==> src/rtl/pl_ex_mem_stage_pkg.sv <==
// Shared widths and control-bit payload type for the EX/MEM pipeline register.
package pl_ex_mem_stage_pkg;

    localparam int unsigned DATA_W_DEF      = 8;
    localparam int unsigned RA_W_DEF        = 2;
    localparam int unsigned STALL_CNT_W_DEF = 16;

    // MEM and WB control bits carried alongside the data payload.
    typedef struct packed {
        logic mem_wr_en;
        logic mem_imm_sel;
        logic wb_wb_sel;
        logic wb_reg_en;
    } ctrl_t;

    localparam int unsigned CTRL_W = $bits(ctrl_t);

endpackage

==> src/rtl/pl_ex_mem_stage_if.sv <==
// Valid/ready instruction bus between pipeline stages (EX->stage, stage->MEM).
interface pl_ex_mem_stage_if
    import pl_ex_mem_stage_pkg::*;
#(
    parameter int unsigned DATA_W = DATA_W_DEF,
    parameter int unsigned RA_W   = RA_W_DEF
);

    logic              valid;
    logic              ready;
    logic [DATA_W-1:0] alu;
    logic [RA_W-1:0]   ra;
    logic [DATA_W-1:0] ea;
    logic              mem_wr_en;
    logic              mem_imm_sel;
    logic              wb_wb_sel;
    logic              wb_reg_en;

    modport master (
        output valid, alu, ra, ea, mem_wr_en, mem_imm_sel, wb_wb_sel, wb_reg_en,
        input  ready
    );

    modport slave (
        input  valid, alu, ra, ea, mem_wr_en, mem_imm_sel, wb_wb_sel, wb_reg_en,
        output ready
    );

endinterface

==> src/rtl/pl_ex_mem_stage_reg.sv <==
// pl_stage_reg: one payload register plus valid bit; clear drops valid but keeps the payload.
module pl_stage_reg #(
    parameter int unsigned W = 8
) (
    input  logic         clk,
    input  logic         rst,
    input  logic         load,
    input  logic         clear,
    input  logic [W-1:0] d,
    output logic         valid,
    output logic [W-1:0] q
);

    // clear wins over load so a flush always kills the entry
    always_ff @(posedge clk or negedge rst) begin
        if (!rst) begin
            valid <= 1'b0;
            q     <= '0;
        end else if (clear) begin
            valid <= 1'b0;
        end else if (load) begin
            valid <= 1'b1;
            q     <= d;
        end
    end

endmodule

==> src/rtl/pl_ex_mem_stage.sv <==
// EX/MEM pipeline register with valid/ready handshake, flush and saturating stall counter.
// Optional one-entry skid buffer enabled by defining PL_EX_MEM_SKID_EN.
module pl_ex_mem_stage
    import pl_ex_mem_stage_pkg::*;
#(
    parameter int unsigned DATA_W      = DATA_W_DEF,
    parameter int unsigned RA_W        = RA_W_DEF,
    parameter int unsigned STALL_CNT_W = STALL_CNT_W_DEF
) (
    input  logic                   clk,
    input  logic                   rst,
    input  logic                   flush,
    pl_ex_mem_stage_if.slave       ex,
    pl_ex_mem_stage_if.master      mem,
    output logic [STALL_CNT_W-1:0] stall_cnt
);

    localparam int unsigned PAY_W = DATA_W + RA_W + DATA_W + CTRL_W;

    ctrl_t             in_ctrl;
    ctrl_t             out_ctrl;
    logic [PAY_W-1:0]  in_pay;
    logic [PAY_W-1:0]  o_d;
    logic [PAY_W-1:0]  o_q;
    logic              o_v;
    logic              o_load;
    logic              o_clr;
    logic              in_rdy;
    logic              accept;
    logic              drain;
    logic              stalled;

    assign in_ctrl = {ex.mem_wr_en, ex.mem_imm_sel, ex.wb_wb_sel, ex.wb_reg_en};
    assign in_pay  = {ex.alu, ex.ra, ex.ea, in_ctrl};
    assign ex.ready = in_rdy;

    // flush kills anything presented on the same edge
    assign accept  = ex.valid && in_rdy && !flush;
    assign drain   = o_v && mem.ready;
    assign stalled = o_v && !mem.ready;

`ifdef PL_EX_MEM_SKID_EN
    logic             s_v;
    logic [PAY_W-1:0] s_q;
    logic             s_load;
    logic             s_clr;

    // ready comes straight from the skid valid flop
    assign in_rdy = !s_v;

    // skid entry always drains first to keep delivery in order
    always_comb begin
        o_load = 1'b0;
        o_clr  = 1'b0;
        s_load = 1'b0;
        s_clr  = 1'b0;
        o_d    = in_pay;
        if (flush) begin
            o_clr = 1'b1;
            s_clr = 1'b1;
        end else if (s_v) begin
            if (drain) begin
                o_load = 1'b1;
                o_d    = s_q;
                s_clr  = 1'b1;
            end
        end else if (accept) begin
            if (!o_v || drain) begin
                o_load = 1'b1;
            end else begin
                s_load = 1'b1;
            end
        end else if (drain) begin
            o_clr = 1'b1;
        end
    end

    pl_stage_reg #(
        .W (PAY_W)
    ) u_skid_reg (
        .clk   (clk),
        .rst   (rst),
        .load  (s_load),
        .clear (s_clr),
        .d     (in_pay),
        .valid (s_v),
        .q     (s_q)
    );
`else
    assign in_rdy = !o_v || mem.ready;

    always_comb begin
        o_load = 1'b0;
        o_clr  = 1'b0;
        o_d    = in_pay;
        if (flush) begin
            o_clr = 1'b1;
        end else if (accept) begin
            o_load = 1'b1;
        end else if (drain) begin
            o_clr = 1'b1;
        end
    end
`endif

    pl_stage_reg #(
        .W (PAY_W)
    ) u_out_reg (
        .clk   (clk),
        .rst   (rst),
        .load  (o_load),
        .clear (o_clr),
        .d     (o_d),
        .valid (o_v),
        .q     (o_q)
    );

    assign {mem.alu, mem.ra, mem.ea, out_ctrl} = o_q;
    assign mem.valid = o_v;

    // side-effecting controls read as a bubble whenever nothing is presented
    assign mem.mem_wr_en   = out_ctrl.mem_wr_en & o_v;
    assign mem.wb_reg_en   = out_ctrl.wb_reg_en & o_v;
    assign mem.mem_imm_sel = out_ctrl.mem_imm_sel;
    assign mem.wb_wb_sel   = out_ctrl.wb_wb_sel;

    // saturating count of back-pressured cycles; survives flush
    always_ff @(posedge clk or negedge rst) begin
        if (!rst) begin
            stall_cnt <= '0;
        end else if (stalled && (stall_cnt != '1)) begin
            stall_cnt <= stall_cnt + STALL_CNT_W'(1);
        end
    end

endmodule

==> src/flat_wrapper.sv <==
// flat-port wrapper written by rule: the top's interface ports become plain ports
module pl_ex_mem_stage_flat import pl_ex_mem_stage_pkg::*;
#(
    parameter int unsigned DATA_W      = DATA_W_DEF,
    parameter int unsigned RA_W        = RA_W_DEF,
    parameter int unsigned STALL_CNT_W = STALL_CNT_W_DEF
)
  (clk, rst, flush, stall_cnt, ex_valid, ex_alu, ex_ra, ex_ea, ex_mem_wr_en, ex_mem_imm_sel, ex_wb_wb_sel, ex_wb_reg_en, ex_ready, mem_valid, mem_alu, mem_ra, mem_ea, mem_mem_wr_en, mem_mem_imm_sel, mem_wb_wb_sel, mem_wb_reg_en, mem_ready);
  pl_ex_mem_stage_if #(.DATA_W(DATA_W), .RA_W(RA_W)) ex_i ();
  pl_ex_mem_stage_if #(.DATA_W(DATA_W), .RA_W(RA_W)) mem_i ();
  input  logic clk;
  input  logic rst;
  input  logic flush;
  output logic [STALL_CNT_W-1:0] stall_cnt;
  input wire logic [$bits(ex_i.valid)-1:0] ex_valid;
  input wire logic [$bits(ex_i.alu)-1:0] ex_alu;
  input wire logic [$bits(ex_i.ra)-1:0] ex_ra;
  input wire logic [$bits(ex_i.ea)-1:0] ex_ea;
  input wire logic [$bits(ex_i.mem_wr_en)-1:0] ex_mem_wr_en;
  input wire logic [$bits(ex_i.mem_imm_sel)-1:0] ex_mem_imm_sel;
  input wire logic [$bits(ex_i.wb_wb_sel)-1:0] ex_wb_wb_sel;
  input wire logic [$bits(ex_i.wb_reg_en)-1:0] ex_wb_reg_en;
  output wire logic [$bits(ex_i.ready)-1:0] ex_ready;
  output wire logic [$bits(mem_i.valid)-1:0] mem_valid;
  output wire logic [$bits(mem_i.alu)-1:0] mem_alu;
  output wire logic [$bits(mem_i.ra)-1:0] mem_ra;
  output wire logic [$bits(mem_i.ea)-1:0] mem_ea;
  output wire logic [$bits(mem_i.mem_wr_en)-1:0] mem_mem_wr_en;
  output wire logic [$bits(mem_i.mem_imm_sel)-1:0] mem_mem_imm_sel;
  output wire logic [$bits(mem_i.wb_wb_sel)-1:0] mem_wb_wb_sel;
  output wire logic [$bits(mem_i.wb_reg_en)-1:0] mem_wb_reg_en;
  input wire logic [$bits(mem_i.ready)-1:0] mem_ready;
  assign ex_i.valid = ex_valid;
  assign ex_i.alu = ex_alu;
  assign ex_i.ra = ex_ra;
  assign ex_i.ea = ex_ea;
  assign ex_i.mem_wr_en = ex_mem_wr_en;
  assign ex_i.mem_imm_sel = ex_mem_imm_sel;
  assign ex_i.wb_wb_sel = ex_wb_wb_sel;
  assign ex_i.wb_reg_en = ex_wb_reg_en;
  assign ex_ready = ex_i.ready;
  assign mem_valid = mem_i.valid;
  assign mem_alu = mem_i.alu;
  assign mem_ra = mem_i.ra;
  assign mem_ea = mem_i.ea;
  assign mem_mem_wr_en = mem_i.mem_wr_en;
  assign mem_mem_imm_sel = mem_i.mem_imm_sel;
  assign mem_wb_wb_sel = mem_i.wb_wb_sel;
  assign mem_wb_reg_en = mem_i.wb_reg_en;
  assign mem_i.ready = mem_ready;
  pl_ex_mem_stage #(.DATA_W(DATA_W), .RA_W(RA_W), .STALL_CNT_W(STALL_CNT_W)) u_core (.clk(clk), .rst(rst), .flush(flush), .ex(ex_i), .mem(mem_i), .stall_cnt(stall_cnt));
endmodule
==> config.mk <==
export PLATFORM = ihp-sg13g2
export DESIGN_NAME = pl_ex_mem_stage_flat
export DESIGN_NICKNAME = d
export VERILOG_FILES = /design/src/rtl/pl_ex_mem_stage_pkg.sv /design/src/rtl/pl_ex_mem_stage_if.sv /design/src/rtl/pl_ex_mem_stage_reg.sv /design/src/rtl/pl_ex_mem_stage.sv /design/src/flat_wrapper.sv
export SDC_FILE = /design/constraint.sdc
export NUM_CORES = 1
export LEC_CHECK = 0
export BUFFER_PORTS_ARGS = -buffer_cell sg13g2_buf_4
export CAP_MARGIN = 20
export CELL_PAD_IN_SITES_DETAIL_PLACEMENT = 0
export CELL_PAD_IN_SITES_GLOBAL_PLACEMENT = 1
export CORE_ASPECT_RATIO = 0.9
export CORE_MARGIN = 30
export CORE_UTILIZATION = 43
export DETAILED_ROUTE_END_ITERATION = 8
export GPL_TIMING_DRIVEN = 0
export MAX_ROUTING_LAYER = Metal4
export PLACE_DENSITY_LB_ADDON = 0.2
export REMOVE_ABC_BUFFERS = 1
export SLEW_MARGIN = 40
export SYNTH_ARGS = -nofsm -noshare
export SYNTH_HDL_FRONTEND = slang
export SYNTH_HIERARCHICAL = 1
export SYNTH_SLANG_ARGS = --single-unit
==> constraint.sdc <==
create_clock -name clk -period 2.3 [get_ports clk]
set_clock_uncertainty 0.1 [all_clocks]
set_input_delay 0.69 -clock clk [delete_from_list [all_inputs] [get_ports clk]]
set_output_delay 0.69 -clock clk [all_outputs]
set_load 0.1 [all_outputs]
==> flow_summary.json, run 1 <==
{
  "status": "complete, no violations",
  "design_area_um2": 4170,
  "path_clk_slew_ns": 0.04,
  "vias": 1236,
  "drt_wl_total_um": 6810,
  "grt_max_degree": 9,
  "initial_core_util_pct": 43.5,
  "finalPower_mw": 2.09,
  "synth_warnings": 5,
  "cp-end-kind": "output pin",
  "synth-seq-area-share_pct": 63.0,
  "synth-simple-area-share_pct": 13.4,
  "std_cell_rows": 21,
  "cts.root.buffer_cell": "buf_4",
  "sw_frac_of_total_pct": 32.9,
  "synth_comb_area_leader": "multiplexers",
  "p_clk_share_pct": 14.1,
  "dp_hpwl_um": 5730,
  "r2r-end": "u_core/u_out_reg/q[21]$_DFFE_PN0P_",
  "max_freq_mhz": 535,
  "clkLatencyLatePin_ns": 0.22,
  "maxSlewViolCount": 0,
  "grt-ovfl-total": 0,
  "top_level_ports": 67,
  "hp-class": "register to register",
  "cp-start-kind": "input pin",
  "synthXorXnorAreaFrac_pct": 2.87,
  "hold_violations": 0,
  "tap_cells": 0,
  "timing.final.crit_share_pct": 81.2,
  "numCtsBuffers": 9,
  "core-area_um2": 6970,
  "placed_cell_area_um2": 4030,
  "power_switching_mw": 0.688,
  "drv_fanout": 0,
  "dp.cells": 206,
  "area_growth_syn_to_layout_pct": 37.4,
  "post_cts_resized": 0,
  "r2r_start": "u_core/u_out_reg/valid$_DFFE_PN0P_",
  "antenna_found_initial": 0,
  "grt_use_total_pct": 6.38,
  "diodes": 0,
  "ys.flop_type": "dfrbpq_1",
  "die_x_um": 149,
  "critical_path_peak_fanout": 5,
  "worstMarginPinSlew_ns": 0.240,
  "max_slew_margin_pct": 90.4,
  "crit_required_ns": 1.51,
  "cts_tree": "built",
  "grt_pass1_vias": 1376,
  "dr.pass1.iters": 4,
  "tns_ns": 0,
  "wl_metal3_um": 2970,
  "cts-hold-fix-buffers": 0,
  "p_int_mw": 1.40,
  "design.die.area_um2": 20700,
  "r2r_cells": 6,
  "portBuffers": 66,
  "die_h_um": 140,
  "setup_viol": 0,
  "grt_pass1_wl_um": 10100,
  "synth_seq_cells": 39,
  "instances_no_fill": 216,
  "synthMuxAreaShare_pct": 15.1,
  "drive_above_1_share_pct": 38.0,
  "arrival_ns": 1.08,
  "htree_num_levels": 3,
  "postSynthAreaPerCell_um2": 23.3,
  "min_period_ns": 1.87,
  "criticalPathCategory": "input pin to output pin",
  "rsz0062_at_grt": "false",
  "crit_end": "ex_ready",
  "place_congestion": 0.670,
  "drv_cap": 0,
  "synth_cell_type_count": 24,
  "synth_compound_area_share_pct": 3.17,
  "power.leakage_nw": 209,
  "seq_power_share_pct": 53.7,
  "cts.path.max_buffers": 2,
  "wl_metal4_um": 15,
  "vdd_ir_drop_max_uv": 3640,
  "vias_per_cell": 5.72,
  "avgRoutedWirePerCell_um": 31.5,
  "clock-sinks": 39,
  "r2r_slack_ns": 0.86,
  "drt_iter0_drc": 65,
  "nets": 244,
  "synth_cells": 130,
  "postCtsSetupBuffers": 0,
  "combPwrFrac_pct": 32.3,
  "worstSetupStartpoint": "mem_ready",
  "drc": 0,
  "ant_nets": 0,
  "syn_area_um2": 3030,
  "metal2_length_um": 3830,
  "p_per_area_nw_per_um2": 502,
  "hold_ws_ns": 0.205
}
sequential cells by signal, summed over array words and instances, names as in the netlist:
register,flops
u_core/stall_cnt,16
u_core/u_out_reg/valid,1
u_core/u_out_reg/q,22
per-stage QoR:
step / util, % / worst slack, ns
CTS: 59.8 / 0.433
finish: 59.8 / 0.431
global placement: 56.6 / 0.326
global route: 59.8 / 0.400
detailed placement: 57.8 / 0.375
floorplan: - / 0.525
synth_stat cells, types with 2 or more instances:
cell      number  area share [%]
a21oi_1        8             2.4
and2_1         4             1.2
and4_1         2            0.96
xnor2_1        5             2.4
nand2b_1       2            0.60
inv_1          4            0.72
buf_8          2             1.6
nand2_1        7             1.7
nand3_1        7             2.1
nor2b_2        2            0.84
nand4_1        5             1.8
dfrbpq_1      39              63
nor2_1         8             1.9
mux2_2         2             1.3
nor3_1         2            0.60
mux2_1        23              14
power groups by stage:
stage,Combinational (mW),Clock (mW),Sequential [mW]
after detailed placement,0.684,0,1.13
after global routing,0.699,0.323,1.14
after CTS,0.685,0.301,1.13
after global placement,0.676,0,1.13
final,0.675,0.294,1.12
after floorplan,0.0881,0,1.51
logic make-up after synthesis:
logic type / count (synthesis)
AOI/OAI and AO/OA: 10
xor gates and xnor gates: 6
buffers and inverters: 7
DFF: 39
muxes: 25
and+or+nand+nor: 43
per-layer routing:
| metal | vias to the layer above | track usage, % | part of all wire [%] |
|---|---|---|---|
| Metal5 | - | - | 0 |
| Metal4 | 0 | 0 | 0.22 |
| Metal3 | 6 | 7.34 | 44 |
| Metal2 | 570 | 11.6 | 56 |
| Metal1 | 660 | - | - |
layout by cell type (no fill, tap or decap), drive strengths merged, types with 2 or more instances in the layout:
| master | n |
|---|---|
| buf | 87 |
| a21oi | 8 |
| nand2 | 7 |
| and4 | 2 |
| nand3 | 7 |
| xnor2 | 5 |
| dfrbpq | 39 |
| inv | 6 |
| nand2b | 2 |
| nor2 | 9 |
| nand4 | 5 |
| nor2b | 2 |
| and2 | 4 |
| mux2 | 25 |
| nor3 | 3 |
final cells by class:
cell class	count	area, um^2
fill	353	2810
clock buffer	9	131
sequential	39	1910
timing repair buffer	78	1050
clock inverter	1	5.44
inverter	5	29.0
multi-input combinational	84	1050
worst min-delay path by stage:
stage	startpoint	slack (ns)	endpoint	depth (start not counted)
2_1_floorplan	u_core/u_out_reg/q[0]$_DFFE_PN0P_	0.20	u_core/u_out_reg/q[0]$_DFFE_PN0P_	1
3_3_place_gp	u_core/stall_cnt[10]$_DFFE_PN0P_	0.19	u_core/stall_cnt[10]$_DFFE_PN0P_	1
3_5_place_dp	u_core/stall_cnt[10]$_DFFE_PN0P_	0.20	u_core/stall_cnt[10]$_DFFE_PN0P_	1
4_1_cts	u_core/stall_cnt[10]$_DFFE_PN0P_	0.21	u_core/stall_cnt[10]$_DFFE_PN0P_	1
5_1_grt	u_core/stall_cnt[10]$_DFFE_PN0P_	0.23	u_core/stall_cnt[10]$_DFFE_PN0P_	1
6_report	u_core/stall_cnt[10]$_DFFE_PN0P_	0.20	u_core/stall_cnt[10]$_DFFE_PN0P_	1
critical path: stages:
cell and delay (ns):
buf_4 0.06, nor2b_2 0.09, inv_2 0.08, buf_4 0.15
(Power assumes the default switching activity.)
==> run 2: changes to the inputs <==
--- a/config.mk
+++ b/config.mk
@@ -5,13 +5,14 @@
 export SDC_FILE = /design/constraint.sdc
 export NUM_CORES = 1
 export LEC_CHECK = 0
+export ABC_AREA = 1
 export BUFFER_PORTS_ARGS = -buffer_cell sg13g2_buf_4
 export CAP_MARGIN = 20
 export CELL_PAD_IN_SITES_DETAIL_PLACEMENT = 0
 export CELL_PAD_IN_SITES_GLOBAL_PLACEMENT = 1
 export CORE_ASPECT_RATIO = 0.9
 export CORE_MARGIN = 30
-export CORE_UTILIZATION = 43
+export CORE_UTILIZATION = 40
 export DETAILED_ROUTE_END_ITERATION = 8
 export GPL_TIMING_DRIVEN = 0
 export MAX_ROUTING_LAYER = Metal4
==> constraint.sdc (replaced) <==
create_clock -name clk -period 1.8 [get_ports clk]
set_clock_uncertainty 0.1 [all_clocks]
set_input_delay 0.54 -clock clk [delete_from_list [all_inputs] [get_ports clk]]
set_output_delay 0.54 -clock clk [all_outputs]
set_load 0.1 [all_outputs]
==> run 2 against run 1 <==
Effect of this change: global-route usage up 0.54 points; via count is 38% higher; total power is 26% higher; first-iteration DRC count is 28% higher; register-to-register slack worse by 0.77 ns; synthesized cell count up 65%; clock power increased by 28%; non-clock buffer count is 24 higher; hold slack got worse by 0.016 ns; sequential cell count unchanged; critical path type unchanged; largest cell class unchanged; largest power group unchanged; highest routed layer unchanged.
==> flow_summary.json, run 2 <==
{
  "cpPeakStageDelay_ns": 0.16,
  "synth_warnings": 5,
  "cts-hold-fix-buffers": 0,
  "cp-end-kind": "output pin",
  "top_register": "u_core/u_out_reg/q",
  "portBuffers": 66,
  "htree_num_levels": 3,
  "nets": 344,
  "final_common_cell": "buf_4",
  "hold_ws_ns": 0.189,
  "syn_area_um2": 3620,
  "avgRoutedWirePerCell_um": 26.7,
  "synth.largest_area_cell": "dfrbpq_1",
  "status": "complete, no violations",
  "grt_max_degree": 9,
  "worstMarginPinSlew_ns": 0.236,
  "vdd_ir_drop_max_uv": 5520,
  "r2r_start": "u_core/stall_cnt[2]$_DFFE_PN0P_",
  "std_cell_rows": 23,
  "arrival_ns": 1.07,
  "dp.cells": 296,
  "synth_area_leaders": "dfrbpq_1, nand3_1, nand2_2, nand2_1, xnor2_1",
  "power.leakage_nw": 275,
  "synth_seq_cells": 39,
  "maxSlewViolCount": 0,
  "initial_core_util_pct": 41.7,
  "seq_area_um2": 1910,
  "wl_metal4_um": 75,
  "worstSetupStartpoint": "mem_ready",
  "synth_top_cell_area_share_pct": 52.8,
  "cts.root.buffer_cell": "buf_4",
  "ant_nets": 0,
  "critPathBufInv": 4,
  "die_h_um": 150,
  "cts.path.max_buffers": 2,
  "tap_cells": 0,
  "grt_use_total_pct": 6.92,
  "worstHoldStart": "u_core/u_out_reg/q[3]$_DFFE_PN0P_",
  "vias": 1701,
  "drive_above_1_share_pct": 42.4,
  "reg.largest.list": "u_core/u_out_reg/q x22, u_core/stall_cnt x16, u_core/u_out_reg/valid x1",
  "dr.pass1.iters": 4,
  "cp-start-kind": "input pin",
  "criticalPathCategory": "input pin to output pin",
  "design.die.area_um2": 24100,
  "postSynthAreaPerCell_um2": 16.8,
  "grt_pass1_wl_um": 12800,
  "setup_viol": 0,
  "slowest_stage": "buf_2",
  "metal2_length_um": 4640,
  "hold_violations": 0,
  "die_x_um": 160,
  "drv_fanout": 0,
  "clkLatencyLatePin_ns": 0.23,
  "critPathTopFamily": "buffers and inverters",
  "fin_ws_ns": 0.0926,
  "diodes": 0,
  "largest_register_ffs": 22,
  "synth_cells": 215,
  "max_slew_margin_pct": 90.6,
  "final_cell_mix": "buf_4, nand3_1, nand2_2",
  "antenna_found_initial": 0,
  "max_freq_mhz": 586,
  "place_ws_ns": -0.465,
  "vias_per_cell": 5.38,
  "instances_no_fill": 316,
  "clock-sinks": 39,
  "top_level_ports": 67,
  "timing.final.crit_share_pct": 94.9,
  "place_congestion": 0.663,
  "fillCellCount": 480,
  "worstPathCellList": "buf_4, nor2b_2, buf_2, inv_1, buf_4",
  "drv_cap": 0,
  "synth_most_common_cell": "nand3_1",
  "drc": 0,
  "wl_metal3_um": 3700,
  "grt-ovfl-total": 0,
  "min_period_ns": 1.71,
  "r2r_slack_ns": 0.09,
  "path_clk_slew_ns": 0.04,
  "hp-class": "register to register",
  "multi_input_area_um2": 1470,
  "cp_common_cell": "buf_4",
  "synth-seq-area-share_pct": 52.8,
  "crit_required_ns": 1.16,
  "dp_hpwl_um": 6570,
  "numCtsBuffers": 9,
  "core-area_um2": 8680,
  "synth_common_cells": "nand3_1, nand2_2, dfrbpq_1",
  "drt_wl_total_um": 8420,
  "area_growth_syn_to_layout_pct": 34.2,
  "ys.flop_type": "dfrbpq_1",
  "p_per_area_nw_per_um2": 544,
  "synth_cell_type_count": 20,
  "rsz0062_at_grt": "false",
  "tns_ns": 0,
  "critical_path_peak_fanout": 8,
  "grt_pass1_vias": 1867,
  "cts_tree": "built",
  "drt_iter0_drc": 83
}
[run 2: changes by cell type after synthesis, moves of 5 or more]
cell	delta
nand3_1	+48
a21oi_1	-5
inv_1	+9
nand2_1	+17
mux2_1	-23
nand2_2	+41
nor2b_1	+5
[run 2: logic make-up (layout without fill, tap and decap cells)]
| kind of cell | count (synthesis) | count (layout) | synth area share [%] |
|---|---|---|---|
| AO/OA/AOI/OAI | 7 | 7 | 1.75 |
| XOR/XNOR | 8 | 8 | 3.21 |
| buffers and inverters | 25 | 126 | 6.82 |
| flip-flops | 39 | 39 | 52.8 |
| AND/OR/NAND/NOR | 136 | 136 | 35.4 |
[run 2: tightest hold or removal path, stage by stage (launching register included)]
cell and delay [ns]:
dfrbpq_1 0.18, nand2_2 0.04, nand2_2 0.03
[run 2: path summary, 6_finish.rpt]
kind                       cells after the start                           endpoint
max in group asynchronous                      4    u_core/stall_cnt[8]$_DFFE_PN0P_
min in group asynchronous                      2   u_core/stall_cnt[15]$_DFFE_PN0P_
hold reg to reg                                2  u_core/u_out_reg/q[3]$_DFFE_PN0P_
hold / removal                                 2  u_core/u_out_reg/q[3]$_DFFE_PN0P_
setup / recovery                               5                           ex_ready
setup reg to reg                              11    u_core/stall_cnt[9]$_DFFE_PN0P_
[run 2: power breakdown]
group / switching [mW] / internal [mW]
Clock: 0.190 / 0.185
Sequential: 0.0682 / 1.35
Combinational: 0.604 / 0.249
Total: 0.863 / 1.78
[run 2: per-stage QoR]
stage	area [um^2]	util, %	total power [mW]
after floorplan	3460	-	2.01
after global placement	4420	50.9	2.25
after detailed placement	4610	53.1	2.27
after CTS	4800	55.2	2.66
after global routing	4860	56.0	2.75
final	4860	56.0	2.64
[run 2: final cells by class]
| type | count | area share [%] |
|---|---|---|
| Inverter | 14 | 1.83 |
| Multi-Input combinational cell | 151 | 30.3 |
| Timing Repair Buffer | 102 | 25.7 |
| Clock inverter | 1 | 0.112 |
| Sequential cell | 39 | 39.4 |
| Clock buffer | 9 | 2.69 |
[run 2: metal layers]
metal   global-route usage, %  vias to the layer above  part of all wire [%]
Metal5                      -                        -                     0
Metal1                      -                      935                     -
Metal2                   12.5                      753                    55
Metal4                      0                        0                  0.89
Metal3                   7.90                       13                    44
[run 2: what timing repair did]
action | in CTS | in global routing
resized for setup | 8 | 7
setup endpoints to repair | 37 | 16
pin swaps | 4 | 4
setup buffers | 5 | 6
==> run 3: changes to the inputs <==
--- a/config.mk
+++ b/config.mk
@@ -21,5 +21,4 @@
 export SLEW_MARGIN = 40
 export SYNTH_ARGS = -nofsm -noshare
 export SYNTH_HDL_FRONTEND = slang
-export SYNTH_HIERARCHICAL = 1
 export SYNTH_SLANG_ARGS = --single-unit
==> run 3 against run 2 <==
Effect of this change: cell count shrank 17%; non-clock buffer count decreased by 9; design area fell by 6.2%; synthesized area shrank 5.1%; count of clock-buffer cells in the layout unchanged; largest cell class unchanged.
==> flow_summary.json, run 3 <==
{
  "htree_num_levels": 3,
  "initial_core_util_pct": 40.7,
  "synth_cells": 184,
  "cp-start-kind": "register",
  "synth_most_common_cell": "dfrbpq_1",
  "die_x_um": 158,
  "clkLatencyLatePin_ns": 0.21,
  "combPwrFrac_pct": 30.9,
  "r2r_cells": 14,
  "rsz0062_at_grt": "true",
  "drv_fanout": 0,
  "drc": 0,
  "fillCellCount": 477,
  "setup_viol": 0,
  "dr.pass1.iters": 4,
  "cts.path.max_buffers": 2,
  "cts-hold-fix-buffers": 0,
  "synth_seq_cells": 39,
  "max_freq_mhz": 577,
  "reg.largest.list": "u_core.u_out_reg.q x22, u_core.stall_cnt x16, u_core.u_out_reg.valid x1",
  "synth_cell_type_count": 20,
  "min_path_cells": 2,
  "grt_max_degree": 9,
  "tap_cells": 0,
  "drt_iter0_drc": 65,
  "arrival_ns": 1.73,
  "synth_warnings": 1,
  "synth-seq-area-share_pct": 55.6,
  "die_h_um": 148,
  "area_growth_syn_to_layout_pct": 32.6,
  "nets": 290,
  "power_switching_mw": 0.805,
  "cts_tree": "built",
  "hold_violations": 0,
  "ant_nets": 0,
  "vias_per_cell": 5.55,
  "design.die.area_um2": 23300,
  "core-area_um2": 8430,
  "crit_required_ns": 1.80,
  "r2r_slack_ns": 0.07,
  "clock-sinks": 39,
  "postSynthAreaPerCell_um2": 18.7,
  "ys.flop_type": "dfrbpq_1",
  "portBuffers": 66,
  "synth_top_cell_area_share_pct": 55.6,
  "p_int_mw": 1.75,
  "diodes": 0,
  "vdd_ir_drop_max_uv": 4860,
  "drt_wl_total_um": 8050,
  "place_congestion": 0.648,
  "r2r-end": "u_core.stall_cnt[12]$_DFFE_PN0P_",
  "grt_pass1_wl_um": 11700,
  "largest_register_ffs": 22,
  "top_level_ports": 67,
  "vias": 1453,
  "synth_area_leaders": "dfrbpq_1, mux2_1, nand2_2, nand3_1, buf_1",
  "critical_path_peak_fanout": 4,
  "sw_frac_of_total_pct": 31.5,
  "grt_pass1_vias": 1563,
  "syn_area_um2": 3430,
  "cts.root.buffer_cell": "buf_4",
  "antenna_found_initial": 0,
  "final_cell_mix": "buf_4, dfrbpq_1, buf_1",
  "top_register": "u_core.u_out_reg.q",
  "timing.final.crit_share_pct": 96.2,
  "final_common_cell": "buf_4",
  "power.leakage_nw": 275,
  "cp-end-kind": "register",
  "avgRoutedWirePerCell_um": 30.7,
  "grt_use_total_pct": 6.56,
  "dp_hpwl_um": 6420,
  "worstMarginPinSlew_ns": 0.244,
  "max_slew_margin_pct": 90.3,
  "min_period_ns": 1.73,
  "r2r_start": "u_core.stall_cnt[1]$_DFFE_PN0P_",
  "worstHoldStart": "u_core.stall_cnt[3]$_DFFE_PN0P_",
  "worstSetupStartpoint": "u_core.stall_cnt[1]$_DFFE_PN0P_",
  "p_per_area_nw_per_um2": 561,
  "status": "complete, no violations",
  "seq_power_share_pct": 54.4,
  "drv_cap": 0,
  "grt-ovfl-total": 0,
  "finalPower_mw": 2.55,
  "synth.largest_area_cell": "dfrbpq_1",
  "path_clk_slew_ns": 0.04,
  "dp.cells": 241,
  "p_clk_share_pct": 14.7,
  "maxSlewViolCount": 0,
  "numCtsBuffers": 9,
  "std_cell_rows": 23,
  "min_to": "u_core.stall_cnt[3]$_DFFE_PN0P_",
  "drive_above_1_share_pct": 41.6,
  "instances_no_fill": 262,
  "synth_common_cells": "dfrbpq_1, buf_1, mux2_1, nand2_2, nand3_1",
  "hp-class": "register to register",
  "criticalPathCategory": "register to register"
}
==> run 3: how the worst max path moves through the flow <==
stage	endpoint	slack (ns)	cells past startpoint
after floorplan	u_core.u_out_reg.q[0]$_DFFE_PN0P_	-0.68	4
after global placement	u_core.u_out_reg.q[4]$_DFFE_PN0P_	-0.70	5
after detailed placement	u_core.stall_cnt[0]$_DFFE_PN0P_	-0.38	12
after CTS	u_core.stall_cnt[0]$_DFFE_PN0P_	0.02	12
after global routing	u_core.stall_cnt[12]$_DFFE_PN0P_	-0.04	14
final	u_core.stall_cnt[12]$_DFFE_PN0P_	0.07	14
==> run 3: final cells by class <==
cell class              count  area, um^2  share of cell area [%]
inverters                  15        81.6                    1.79
clock buffers               9         131                    2.87
repair buffers             93        1170                    25.7
flip-flops and latches     39        1920                    42.1
clock inverters             1        5.44                   0.120
multi-input cells         105        1250                    27.4
==> run 3: routing by layer <==
| metal | global-route usage [%] | wire length [um] | up-vias |
|---|---|---|---|
| Metal1 | - | - | 765 |
| Metal2 | 12.7 | 4710 | 667 |
| Metal3 | 6.91 | 3220 | 21 |
| Metal4 | 0 | 115 | 0 |
| Metal5 | - | 0 | - |
==> run 3: repair_timing <==
item                                    CTS  global route
gates resized for setup                   8             3
pin swaps                                 5             6
endpoints found under the setup margin   15            14
setup buffers                            10             1
==> run 3: cells by family (layout without fill, tap and decap cells) <==
group	after synthesis	count (layout)	synth area share, %
xor+xnor	7	7	2.96
buf+inv	40	118	8.56
simple gates	69	69	19.4
compound gates	7	7	1.85
flops	39	39	55.6
mux	22	22	11.6
==> run 3: power groups by stage <==
| stage | clock, mW | sequential, mW | combinational (mW) |
|---|---|---|---|
| after global routing | 0.416 | 1.40 | 0.820 |
| after floorplan | 0 | 1.78 | 0.155 |
| after CTS | 0.386 | 1.39 | 0.796 |
| after detailed placement | 0 | 1.40 | 0.793 |
| final | 0.375 | 1.39 | 0.790 |
| after global placement | 0 | 1.39 | 0.781 |
==> run 3: stage by stage <==
step | util [%] | instance area (um^2) | TNS, ns | setup slack, ns | hold slack [ns]
finish | 54.0 | 4550 | 0 | 0.0679 | 0.212
global route | 54.0 | 4550 | -0.127 | -0.0430 | 0.229
detailed placement | 51.0 | 4300 | -6.46 | -0.377 | 0.201
global placement | 49.6 | 4180 | -24.29 | -0.697 | 0.190
CTS | 53.7 | 4530 | 0 | 0.0185 | 0.214
floorplan | - | 3220 | -23.31 | -0.679 | 0.199
==> run 3: worst max-delay path: stages (launching register included) <==
cell and delay, ns:
dfrbpq_2 0.22, nand2_2 0.09, nor3_2 0.11, nand3_1 0.15, nor3_2 0.12, nand3_1 0.16, buf_1 0.10, buf_1 0.07
buf_1 0.07, buf_1 0.07, buf_1 0.06, buf_1 0.07, nor3_2 0.09, nand3_1 0.10, nand2_1 0.05
